[src/rtl/axi_mem_arbiter.sv]
// axi_mem_arbiter: shares one 64-bit AXI4 slave port between two AXI4 masters.
// AR and AW are arbitrated independently with round-robin grants. The granted
// master index is tagged into the slave-side ID MSB, so that B and R are routed
// back purely by ID.
// Optional feature macro: AXI_ARB_OUTSTANDING_LIMIT_EN. It caps outstanding
// reads and writes per master at MAX_OUT.
module axi_mem_arbiter #(
    parameter int ID_W    = 5,
    parameter int ADDR_W  = 32,
    parameter int DATA_W  = 64,
    parameter int MAX_OUT = 4
) (
    input  logic                clock,
    input  logic                reset,
    // master 0
    input  logic                m0_aw_valid,
    output logic                m0_aw_ready,
    input  logic [ID_W-1:0]     m0_aw_bits_id,
    input  logic [ADDR_W-1:0]   m0_aw_bits_addr,
    input  logic [7:0]          m0_aw_bits_len,
    input  logic [2:0]          m0_aw_bits_size,
    input  logic [1:0]          m0_aw_bits_burst,
    input  logic                m0_w_valid,
    output logic                m0_w_ready,
    input  logic [DATA_W-1:0]   m0_w_bits_data,
    input  logic [DATA_W/8-1:0] m0_w_bits_strb,
    input  logic                m0_w_bits_last,
    output logic                m0_b_valid,
    input  logic                m0_b_ready,
    output logic [ID_W-1:0]     m0_b_bits_id,
    output logic [1:0]          m0_b_bits_resp,
    input  logic                m0_ar_valid,
    output logic                m0_ar_ready,
    input  logic [ID_W-1:0]     m0_ar_bits_id,
    input  logic [ADDR_W-1:0]   m0_ar_bits_addr,
    input  logic [7:0]          m0_ar_bits_len,
    input  logic [2:0]          m0_ar_bits_size,
    input  logic [1:0]          m0_ar_bits_burst,
    output logic                m0_r_valid,
    input  logic                m0_r_ready,
    output logic [ID_W-1:0]     m0_r_bits_id,
    output logic [DATA_W-1:0]   m0_r_bits_data,
    output logic [1:0]          m0_r_bits_resp,
    output logic                m0_r_bits_last,
    // master 1
    input  logic                m1_aw_valid,
    output logic                m1_aw_ready,
    input  logic [ID_W-1:0]     m1_aw_bits_id,
    input  logic [ADDR_W-1:0]   m1_aw_bits_addr,
    input  logic [7:0]          m1_aw_bits_len,
    input  logic [2:0]          m1_aw_bits_size,
    input  logic [1:0]          m1_aw_bits_burst,
    input  logic                m1_w_valid,
    output logic                m1_w_ready,
    input  logic [DATA_W-1:0]   m1_w_bits_data,
    input  logic [DATA_W/8-1:0] m1_w_bits_strb,
    input  logic                m1_w_bits_last,
    output logic                m1_b_valid,
    input  logic                m1_b_ready,
    output logic [ID_W-1:0]     m1_b_bits_id,
    output logic [1:0]          m1_b_bits_resp,
    input  logic                m1_ar_valid,
    output logic                m1_ar_ready,
    input  logic [ID_W-1:0]     m1_ar_bits_id,
    input  logic [ADDR_W-1:0]   m1_ar_bits_addr,
    input  logic [7:0]          m1_ar_bits_len,
    input  logic [2:0]          m1_ar_bits_size,
    input  logic [1:0]          m1_ar_bits_burst,
    output logic                m1_r_valid,
    input  logic                m1_r_ready,
    output logic [ID_W-1:0]     m1_r_bits_id,
    output logic [DATA_W-1:0]   m1_r_bits_data,
    output logic [1:0]          m1_r_bits_resp,
    output logic                m1_r_bits_last,
    // slave port
    output logic                s_aw_valid,
    input  logic                s_aw_ready,
    output logic [ID_W:0]       s_aw_bits_id,
    output logic [ADDR_W-1:0]   s_aw_bits_addr,
    output logic [7:0]          s_aw_bits_len,
    output logic [2:0]          s_aw_bits_size,
    output logic [1:0]          s_aw_bits_burst,
    output logic                s_w_valid,
    input  logic                s_w_ready,
    output logic [DATA_W-1:0]   s_w_bits_data,
    output logic [DATA_W/8-1:0] s_w_bits_strb,
    output logic                s_w_bits_last,
    input  logic                s_b_valid,
    output logic                s_b_ready,
    input  logic [ID_W:0]       s_b_bits_id,
    input  logic [1:0]          s_b_bits_resp,
    output logic                s_ar_valid,
    input  logic                s_ar_ready,
    output logic [ID_W:0]       s_ar_bits_id,
    output logic [ADDR_W-1:0]   s_ar_bits_addr,
    output logic [7:0]          s_ar_bits_len,
    output logic [2:0]          s_ar_bits_size,
    output logic [1:0]          s_ar_bits_burst,
    input  logic                s_r_valid,
    output logic                s_r_ready,
    input  logic [ID_W:0]       s_r_bits_id,
    input  logic [DATA_W-1:0]   s_r_bits_data,
    input  logic [1:0]          s_r_bits_resp,
    input  logic                s_r_bits_last
);

    typedef enum logic {AR_IDLE, AR_BUSY} ar_state_t;
    typedef enum logic [1:0] {AW_IDLE, AW_ADDR, AW_DATA} aw_state_t;

    ar_state_t ar_state_q, ar_state_d;
    logic      ar_grant_q, ar_grant_d;
    logic      ar_ptr_q,   ar_ptr_d;
    aw_state_t aw_state_q, aw_state_d;
    logic      aw_grant_q, aw_grant_d;
    logic      aw_ptr_q,   aw_ptr_d;

    // Per-master arbitration exclusion (outstanding limit reached).
    logic [1:0] rd_block, wr_block;
    logic [1:0] ar_req, aw_req;

    // Response selectors come straight from the tagged ID MSB.
    logic b_sel, r_sel;
    assign b_sel = s_b_bits_id[ID_W];
    assign r_sel = s_r_bits_id[ID_W];

    assign ar_req = {m1_ar_valid & ~rd_block[1], m0_ar_valid & ~rd_block[0]};
    assign aw_req = {m1_aw_valid & ~wr_block[1], m0_aw_valid & ~wr_block[0]};

    // Payloads follow the registered grant. Only valid/ready are state-gated.
    assign s_ar_bits_id    = {ar_grant_q, ar_grant_q ? m1_ar_bits_id : m0_ar_bits_id};
    assign s_ar_bits_addr  = ar_grant_q ? m1_ar_bits_addr  : m0_ar_bits_addr;
    assign s_ar_bits_len   = ar_grant_q ? m1_ar_bits_len   : m0_ar_bits_len;
    assign s_ar_bits_size  = ar_grant_q ? m1_ar_bits_size  : m0_ar_bits_size;
    assign s_ar_bits_burst = ar_grant_q ? m1_ar_bits_burst : m0_ar_bits_burst;

    assign s_aw_bits_id    = {aw_grant_q, aw_grant_q ? m1_aw_bits_id : m0_aw_bits_id};
    assign s_aw_bits_addr  = aw_grant_q ? m1_aw_bits_addr  : m0_aw_bits_addr;
    assign s_aw_bits_len   = aw_grant_q ? m1_aw_bits_len   : m0_aw_bits_len;
    assign s_aw_bits_size  = aw_grant_q ? m1_aw_bits_size  : m0_aw_bits_size;
    assign s_aw_bits_burst = aw_grant_q ? m1_aw_bits_burst : m0_aw_bits_burst;

    assign s_w_bits_data   = aw_grant_q ? m1_w_bits_data : m0_w_bits_data;
    assign s_w_bits_strb   = aw_grant_q ? m1_w_bits_strb : m0_w_bits_strb;
    assign s_w_bits_last   = aw_grant_q ? m1_w_bits_last : m0_w_bits_last;

    // B routing: stateless demux on the ID MSB.
    assign m0_b_valid     = s_b_valid & ~b_sel;
    assign m1_b_valid     = s_b_valid &  b_sel;
    assign m0_b_bits_id   = s_b_bits_id[ID_W-1:0];
    assign m1_b_bits_id   = s_b_bits_id[ID_W-1:0];
    assign m0_b_bits_resp = s_b_bits_resp;
    assign m1_b_bits_resp = s_b_bits_resp;
    assign s_b_ready      = b_sel ? m1_b_ready : m0_b_ready;

    // R routing: same scheme as B.
    assign m0_r_valid     = s_r_valid & ~r_sel;
    assign m1_r_valid     = s_r_valid &  r_sel;
    assign m0_r_bits_id   = s_r_bits_id[ID_W-1:0];
    assign m1_r_bits_id   = s_r_bits_id[ID_W-1:0];
    assign m0_r_bits_data = s_r_bits_data;
    assign m1_r_bits_data = s_r_bits_data;
    assign m0_r_bits_resp = s_r_bits_resp;
    assign m1_r_bits_resp = s_r_bits_resp;
    assign m0_r_bits_last = s_r_bits_last;
    assign m1_r_bits_last = s_r_bits_last;
    assign s_r_ready      = r_sel ? m1_r_ready : m0_r_ready;

    // AR arbitration: pick a master in IDLE, forward its request in BUSY.
    always_comb begin
        ar_state_d  = ar_state_q;
        ar_grant_d  = ar_grant_q;
        ar_ptr_d    = ar_ptr_q;
        s_ar_valid  = 1'b0;
        m0_ar_ready = 1'b0;
        m1_ar_ready = 1'b0;
        case (ar_state_q)
            AR_IDLE: begin
                if (|ar_req) begin
                    ar_grant_d = (&ar_req) ? ar_ptr_q : ar_req[1];
                    ar_state_d = AR_BUSY;
                end
            end
            AR_BUSY: begin
                s_ar_valid  = ar_grant_q ? m1_ar_valid : m0_ar_valid;
                m0_ar_ready = s_ar_ready & ~ar_grant_q;
                m1_ar_ready = s_ar_ready &  ar_grant_q;
                if (s_ar_valid && s_ar_ready) begin
                    ar_state_d = AR_IDLE;
                    ar_ptr_d   = ~ar_grant_q;
                end
            end
            default: ar_state_d = AR_IDLE;
        endcase
    end

    // AW arbitration: the grant is held through the whole W burst, which keeps W in AW order.
    always_comb begin
        aw_state_d  = aw_state_q;
        aw_grant_d  = aw_grant_q;
        aw_ptr_d    = aw_ptr_q;
        s_aw_valid  = 1'b0;
        m0_aw_ready = 1'b0;
        m1_aw_ready = 1'b0;
        s_w_valid   = 1'b0;
        m0_w_ready  = 1'b0;
        m1_w_ready  = 1'b0;
        case (aw_state_q)
            AW_IDLE: begin
                if (|aw_req) begin
                    aw_grant_d = (&aw_req) ? aw_ptr_q : aw_req[1];
                    aw_state_d = AW_ADDR;
                end
            end
            AW_ADDR: begin
                s_aw_valid  = aw_grant_q ? m1_aw_valid : m0_aw_valid;
                m0_aw_ready = s_aw_ready & ~aw_grant_q;
                m1_aw_ready = s_aw_ready &  aw_grant_q;
                if (s_aw_valid && s_aw_ready) begin
                    aw_state_d = AW_DATA;
                end
            end
            AW_DATA: begin
                s_w_valid  = aw_grant_q ? m1_w_valid : m0_w_valid;
                m0_w_ready = s_w_ready & ~aw_grant_q;
                m1_w_ready = s_w_ready &  aw_grant_q;
                if (s_w_valid && s_w_ready && s_w_bits_last) begin
                    aw_state_d = AW_IDLE;
                    aw_ptr_d   = ~aw_grant_q;
                end
            end
            default: aw_state_d = AW_IDLE;
        endcase
    end

    // Arbiter state registers.
    always_ff @(posedge clock) begin
        if (reset) begin
            ar_state_q <= AR_IDLE;
            ar_grant_q <= 1'b0;
            ar_ptr_q   <= 1'b0;
            aw_state_q <= AW_IDLE;
            aw_grant_q <= 1'b0;
            aw_ptr_q   <= 1'b0;
        end else begin
            ar_state_q <= ar_state_d;
            ar_grant_q <= ar_grant_d;
            ar_ptr_q   <= ar_ptr_d;
            aw_state_q <= aw_state_d;
            aw_grant_q <= aw_grant_d;
            aw_ptr_q   <= aw_ptr_d;
        end
    end

`ifdef AXI_ARB_OUTSTANDING_LIMIT_EN
    localparam int CNT_W = $clog2(MAX_OUT + 1);

    logic [CNT_W-1:0] rd_out_q [2];
    logic [CNT_W-1:0] rd_out_d [2];
    logic [CNT_W-1:0] wr_out_q [2];
    logic [CNT_W-1:0] wr_out_d [2];

    // Outstanding counters: +1 on address handshake, -1 on final response.
    always_comb begin
        for (int n = 0; n < 2; n++) begin
            logic rd_inc, rd_dec, wr_inc, wr_dec;
            rd_inc = s_ar_valid & s_ar_ready & (ar_grant_q == 1'(n));
            rd_dec = s_r_valid & s_r_ready & s_r_bits_last & (r_sel == 1'(n));
            wr_inc = s_aw_valid & s_aw_ready & (aw_grant_q == 1'(n));
            wr_dec = s_b_valid & s_b_ready & (b_sel == 1'(n));
            rd_out_d[n] = rd_out_q[n];
            wr_out_d[n] = wr_out_q[n];
            if (rd_inc && !rd_dec) rd_out_d[n] = rd_out_q[n] + 1'b1;
            if (!rd_inc && rd_dec) rd_out_d[n] = rd_out_q[n] - 1'b1;
            if (wr_inc && !wr_dec) wr_out_d[n] = wr_out_q[n] + 1'b1;
            if (!wr_inc && wr_dec) wr_out_d[n] = wr_out_q[n] - 1'b1;
            rd_block[n] = (rd_out_q[n] == CNT_W'(MAX_OUT));
            wr_block[n] = (wr_out_q[n] == CNT_W'(MAX_OUT));
        end
    end

    // Outstanding counter registers.
    always_ff @(posedge clock) begin
        for (int n = 0; n < 2; n++) begin
            if (reset) begin
                rd_out_q[n] <= '0;
                wr_out_q[n] <= '0;
            end else begin
                rd_out_q[n] <= rd_out_d[n];
                wr_out_q[n] <= wr_out_d[n];
            end
        end
    end
`else
    assign rd_block = 2'b00;
    assign wr_block = 2'b00;
`endif

endmodule
[config.mk]
export PLATFORM = ihp-sg13g2
export DESIGN_NAME = axi_mem_arbiter
export DESIGN_NICKNAME = d
export VERILOG_FILES = /design/src/rtl/axi_mem_arbiter.sv
export SDC_FILE = /design/constraint.sdc
export NUM_CORES = 1
export LEC_CHECK = 0
export ABC_AREA = 1
export ABC_CLOCK_PERIOD_IN_PS = 1000
export BUFFER_PORTS_ARGS = -buffer_cell sg13g2_buf_2
export CAP_MARGIN = 20
export CORE_AREA = 25 25 249 252
export CTS_CLUSTER_SIZE = 5
export DETAILED_ROUTE_END_ITERATION = 10
export DIE_AREA = 0 0 274 277
export GPL_ROUTABILITY_DRIVEN = 0
export GPL_TIMING_DRIVEN = 1
export HOLD_SLACK_MARGIN = 0.1
export PLACE_DENSITY = 0.53
export REMOVE_ABC_BUFFERS = 1
export SLEW_MARGIN = 10
export SYNTH_ARGS = -nofsm -noshare
export SYNTH_HDL_FRONTEND = slang
export SYNTH_SLANG_ARGS = --single-unit
[constraint.sdc]
create_clock -name clock -period 1 [get_ports clock]
set_input_delay 0.15 -clock clock [delete_from_list [all_inputs] [get_ports clock]]
set_output_delay 0.15 -clock clock [all_outputs]
set_load 0.01 [all_outputs]
==> results.json, run 1 <==
{
  "status": "finished, violations left",
  "violations": "setup timing",
  "netlist_area_um2": 5480,
  "die_w_um": 274,
  "grt_pass1_wl_um": 78600,
  "yosysWarnings": 1,
  "swShare_pct": 34.3,
  "track_usage_pct": 10.9,
  "multi_input_area_um2": 3660,
  "vias": 4795,
  "ys.flop_type": "dfrbpq_1",
  "crit_path_end_kind": "output pin",
  "syn_inst": 434,
  "firstDrtPassIters": 4,
  "viasPerCell": 5.54,
  "wl_per_cell_um": 77.4,
  "setup_violations": 20,
  "timing.fmax_ghz": 0.959,
  "drc_errors": 0,
  "hold_class": "in -> reg",
  "core_area_um2": 49800,
  "drv_fanout": 0,
  "taps": 0,
  "wl_metal4_um": 668,
  "power_switching_mw": 1.03,
  "maxCapViolations": 0,
  "wirelength_metal2_um": 27000,
  "drt-total-wl_um": 66900,
  "clk_pin_slew_ps": 20,
  "max-vdd-ir-drop_v": 0.00279,
  "finClkSkew_ps": 0.142,
  "avgSynthCellArea_um2": 12.6,
  "place_area_um2": 9740,
  "area.sequential_um2": 347,
  "internal_power_mw": 1.96,
  "yosys_register_bits": 7,
  "fin_tns_setup_ps": -275,
  "num-nets-final": 1310,
  "place_hpwl_um": 63800,
  "design_area_um2": 10600,
  "utilization_pct": 21.3,
  "antenna_found_initial": 2,
  "layout-drive-gt1-share_pct": 71.1,
  "root_buffer": "buf_8",
  "first_global_vias": 5184,
  "diodes": 0,
  "crit_type": "reg -> out",
  "final-instance-count-excl-fill": 865,
  "insertion_delay_ps": 120,
  "cts_tree": "done",
  "p_comb_share_pct": 75.7,
  "min_period_ps": 1040,
  "drt_iter0_markers": 280,
  "r2r-end": "aw_ptr_q$_SDFFE_PP0P_",
  "ant_nets": 0,
  "rows": 59,
  "die_y_um": 277,
  "cellLeakagePower_nw": 2530,
  "wl_metal3_um": 33200,
  "r2r_cells": 9,
  "min_period_over_period_pct": 104,
  "path_max_fanout": 7,
  "seq_power_share_pct": 13.8,
  "power.clock.fraction_pct": 10.5,
  "reg2reg_slack_ps": 20,
  "port_buffers": 554,
  "grt_setup_unrepaired": "yes",
  "area_growth_pct": 93.3,
  "worst_pin_slew_ps": 172,
  "start_util_pct": 11.0,
  "grt_overflow": 0,
  "cts-htree-levels": 1,
  "fill_cells": 3639,
  "holdWs_ps": 213,
  "crit_path_end": "s_aw_bits_addr[19]",
  "r2r_start": "aw_grant_q$_SDFFE_PP0P_",
  "pwr_density_cell_nw_per_um2": 282,
  "ios": 792,
  "grt_max_degree": 9,
  "mostFrequentLayoutCell": "buf_2",
  "relSlewSlack_pct": 93.1,
  "crit_path_start": "aw_grant_q$_SDFFE_PP0P_",
  "start_kind": "flip-flop",
  "setup_slack_ps": -42.3,
  "cts_num_sinks": 7,
  "slew_violations": 0,
  "clock_path_buffers": 2,
  "dieArea_um2": 75900,
  "final-hold-violation-count": 0,
  "cp.arrival_ps": 890,
  "numCtsBuffers": 3,
  "final_cell_mix": "buf_2, mux2_1, buf_8",
  "ys_types": 22,
  "required_ps": 850,
  "ys_seq_area_share_pct": 6.25,
  "place_inst": 853
}
[cell families (layout without fill, tap and decap cells)]
group,Yosys count,count (layout),share of synthesized area [%]
AO/OA/AOI/OAI,10,10,1.65
buffers and inverters,198,623,27.6
flip-flops,7,7,6.25
multiplexers,174,174,57.6
other,1,7,0.132
AND/OR/NAND/NOR,44,44,6.85
[flip-flops by register name, summed over array words and instances, names as in the netlist]
signal	count
ar_ptr_q	1
aw_ptr_q	1
aw_grant_q	1
ar_grant_q	1
aw_state_q	2
ar_state_q	1
[worst min-delay path by stage]
stage / from / to / slack [ps] / cells after the start
after CTS: reset / ar_grant_q$_SDFFE_PP0P_ / 220 / 2
after detailed placement: s_r_bits_data[55] / m1_r_bits_data[55] / 300 / 0
after floorplan: reset / aw_grant_q$_SDFFE_PP0P_ / 200 / 1
after global routing: reset / ar_grant_q$_SDFFE_PP0P_ / 230 / 2
after global placement: ar_ptr_q$_SDFFE_PP0P_ / ar_ptr_q$_SDFFE_PP0P_ / 300 / 2
final: reset / aw_state_q[1]$_SDFFE_PP0P_ / 210 / 2
[critical path, cell delays in order (launching register included)]
cell      delay, ps
dfrbpq_2        190
buf_8           100
buf_16           90
buf_16           80
mux2_2          210
buf_8            90
[Yosys cell counts (4+ instances only)]
cell type  count  share of area [%]
buf_1        161                 21
nand2_1       11                1.5
dfrbpq_1       7                6.3
buf_4          6                1.6
inv_1         14                1.4
a21oi_1        4               0.66
nor2_1        15                2.0
buf_2         13                2.2
mux2_1       174                 58
o21ai_1        6               0.99
nor3_1         5               0.83
[cell type report]
cell class | count | area share, %
Clock buffer | 3 | 0.667
Tie cell | 7 | 0.479
Clock inverter | 1 | 0.0513
Inverter | 16 | 0.924
Sequential cell | 7 | 3.27
Timing Repair Buffer | 603 | 60.1
Multi-Input combinational cell | 228 | 34.5
[power by group through the flow]
stage | Sequential, mW | Clock (mW) | Combinational (mW)
2_1_floorplan | 0.489 | 0 | 0.825
3_3_place_gp | 0.412 | 0 | 2.04
3_5_place_dp | 0.412 | 0 | 2.05
4_1_cts | 0.411 | 0.324 | 2.23
5_1_grt | 0.414 | 0.335 | 2.40
6_report | 0.412 | 0.315 | 2.26
[per-stage QoR]
stage | worst slack (ps) | power (mW)
after detailed placement | 26.9 | 2.46
after global routing | -102 | 3.15
after global placement | 42.0 | 2.46
after CTS | -60.0 | 2.96
final | -42.3 | 2.99
after floorplan | -1820 | 1.31
[routing by layer]
metal | global-route usage [%] | share of wire (%)
Metal5 | 3.69 | 9.0
Metal4 | 0.147 | 1.0
Metal3 | 19.7 | 50
Metal2 | 19.5 | 40
[what timing repair did]
action                                  in CTS  in global routing
hold buffers                                 0                  0
endpoints found under the setup margin     149                132
setup buffers                                5                  3
pin swaps                                    1                  2
gates resized for setup                     72                 23
Note: power is estimated with default switching activity, not from simulation.
==> inputs of run 2 (changes only) <==
--- a/config.mk
+++ b/config.mk
@@ -22,3 +22,4 @@
 export SYNTH_ARGS = -nofsm -noshare
 export SYNTH_HDL_FRONTEND = slang
 export SYNTH_SLANG_ARGS = --single-unit
+export TNS_END_PERCENT = 5
==> results.json, run 2 (synthesized netlist as in run 1, its figures left out) <==
{
  "root_buffer": "buf_8",
  "drc_errors": 0,
  "first_global_vias": 5172,
  "power.clock.fraction_pct": 10.7,
  "diodes": 0,
  "fin_tns_setup_ps": -679,
  "drv_fanout": 0,
  "ant_nets": 0,
  "p_comb_share_pct": 75.3,
  "mostFrequentLayoutCell": "buf_2",
  "hold_class": "in -> reg",
  "cp.arrival_ps": 890,
  "cts-htree-levels": 1,
  "largest_reg_flops": 2,
  "place_inst": 853,
  "die_y_um": 277,
  "grt_overflow": 0,
  "cellLeakagePower_nw": 2530,
  "max-vdd-ir-drop_v": 0.00282,
  "cts_num_sinks": 7,
  "setup_violations": 39,
  "core_area_um2": 49800,
  "numCtsBuffers": 3,
  "seq_power_share_pct": 14.0,
  "min_from": "reset",
  "timing.fmax_ghz": 0.959,
  "track_usage_pct": 10.9,
  "insertion_delay_ps": 120,
  "firstDrtPassIters": 4,
  "relSlewSlack_pct": 93.4,
  "die_w_um": 274,
  "final-instance-count-excl-fill": 861,
  "pwr_density_cell_nw_per_um2": 281,
  "path_max_fanout": 8,
  "drt_iter0_markers": 265,
  "min_period_over_period_pct": 104,
  "setup_slack_ps": -43.1,
  "top_register": "aw_state_q",
  "cts_tree": "done",
  "crit_path_end_kind": "output pin",
  "vias": 4743,
  "place_hpwl_um": 63800,
  "min_period_ps": 1040,
  "required_ps": 850,
  "ios": 792,
  "final_cell_mix": "buf_2, mux2_1, buf_8",
  "final-hold-violation-count": 0,
  "r2r-end": "aw_state_q[1]$_SDFFE_PP0P_",
  "start_util_pct": 11.0,
  "worst_pin_slew_ps": 166,
  "clock_path_buffers": 2,
  "grt_pass1_wl_um": 78500,
  "finClkSkew_ps": 0.221,
  "grt_max_degree": 9,
  "area_growth_pct": 90.6,
  "dieArea_um2": 75900,
  "r2r_start": "aw_grant_q$_SDFFE_PP0P_",
  "antenna_found_initial": 2,
  "internal_power_mw": 1.92,
  "num-nets-final": 1306,
  "r2r_cells": 7,
  "crit_type": "reg -> out",
  "viasPerCell": 5.51,
  "hold_end": "aw_state_q[1]$_SDFFE_PP0P_",
  "port_buffers": 554,
  "grt_setup_unrepaired": "yes",
  "taps": 0,
  "fill_cells": 3643,
  "worstHoldPathCells": 2,
  "status": "finished, violations left",
  "start_kind": "flip-flop",
  "clk_pin_slew_ps": 20,
  "swShare_pct": 34.5,
  "reg2reg_slack_ps": 120,
  "slew_violations": 0,
  "violations": "setup timing",
  "power_switching_mw": 1.01,
  "layout-drive-gt1-share_pct": 71.0,
  "wl_per_cell_um": 77.6,
  "drt-total-wl_um": 66900,
  "rows": 59,
  "maxCapViolations": 0
}
## run 2: cell count changes in the layout (fill, tap and decap cells not counted), moves of 2 or more
cell	change
mux2_1	+3
buf_8	-4
buf_16	-2
mux2_2	-3
buf_2	+2
buf_1	-2
buf_4	+2
## run 2: worst max-delay path, cell delays in order, from the launching register on
cell      delay (ps)
dfrbpq_2         200
buf_8            100
buf_8             90
buf_8             80
mux2_1           180
buf_2            110
## run 2: timing repair
action,4_1_cts,5_1_grt
setup buffers,3,1
pin swaps,1,2
endpoints found under the setup margin,149,133
resized for setup,62,19
hold buffers,0,0
## run 2: worst max path at each step
stage                     slack [ps]               endpoint                     from
after detailed placement          30     s_aw_bits_addr[11]  aw_grant_q$_SDFFE_PP0P_
final                            -40       s_aw_bits_len[6]  aw_grant_q$_SDFFE_PP0P_
after global placement            40     s_aw_bits_addr[11]  aw_grant_q$_SDFFE_PP0P_
after floorplan                -1820  aw_ptr_q$_SDFFE_PP0P_  aw_grant_q$_SDFFE_PP0P_
after CTS                        -60      s_aw_bits_addr[3]  aw_grant_q$_SDFFE_PP0P_
after global routing            -110      s_w_bits_data[48]  aw_grant_q$_SDFFE_PP0P_
## run 2: power by group through the flow
stage / Sequential (mW) / Combinational [mW] / Clock [mW]
floorplan: 0.489 / 0.825 / 0
global placement: 0.412 / 2.04 / 0
detailed placement: 0.412 / 2.05 / 0
CTS: 0.411 / 2.20 / 0.324
global route: 0.415 / 2.36 / 0.335
finish: 0.412 / 2.21 / 0.313
## run 2: final cells by class
type | count | area, um2 | share of cell area (%)
Timing Repair Buffer | 599 | 6220 | 59.5
Multi-Input combinational cell | 228 | 3660 | 35.0
Sequential cell | 7 | 347 | 3.31
Inverter | 16 | 98.0 | 0.937
Clock buffer | 3 | 70.8 | 0.677
Tie cell | 7 | 50.8 | 0.486
Clock inverter | 1 | 5.44 | 0.0521
## run 2: per-layer routing
layer | vias up | global-route usage (%) | routed length [um]
Metal1 | 2167 | - | -
Metal2 | 2327 | 19.5 | 26800
Metal3 | 166 | 19.9 | 32500
Metal4 | 83 | 0.141 | 920
Metal5 | - | 3.55 | 6700
## run 2: per-stage QoR
step                      instance area [um2]  hold WS (ps)  power [mW]  util (%)  setup slack, ps
final                                   10500           213        2.94      21.0            -43.1
after detailed placement                 9740           301        2.46      19.6             26.9
after global placement                   9740           301        2.46      19.6             42.0
after global routing                    10500           226        3.11      21.0             -106
after CTS                               10300           217        2.94      20.7            -60.0
after floorplan                          4110           203        1.31         -            -1820
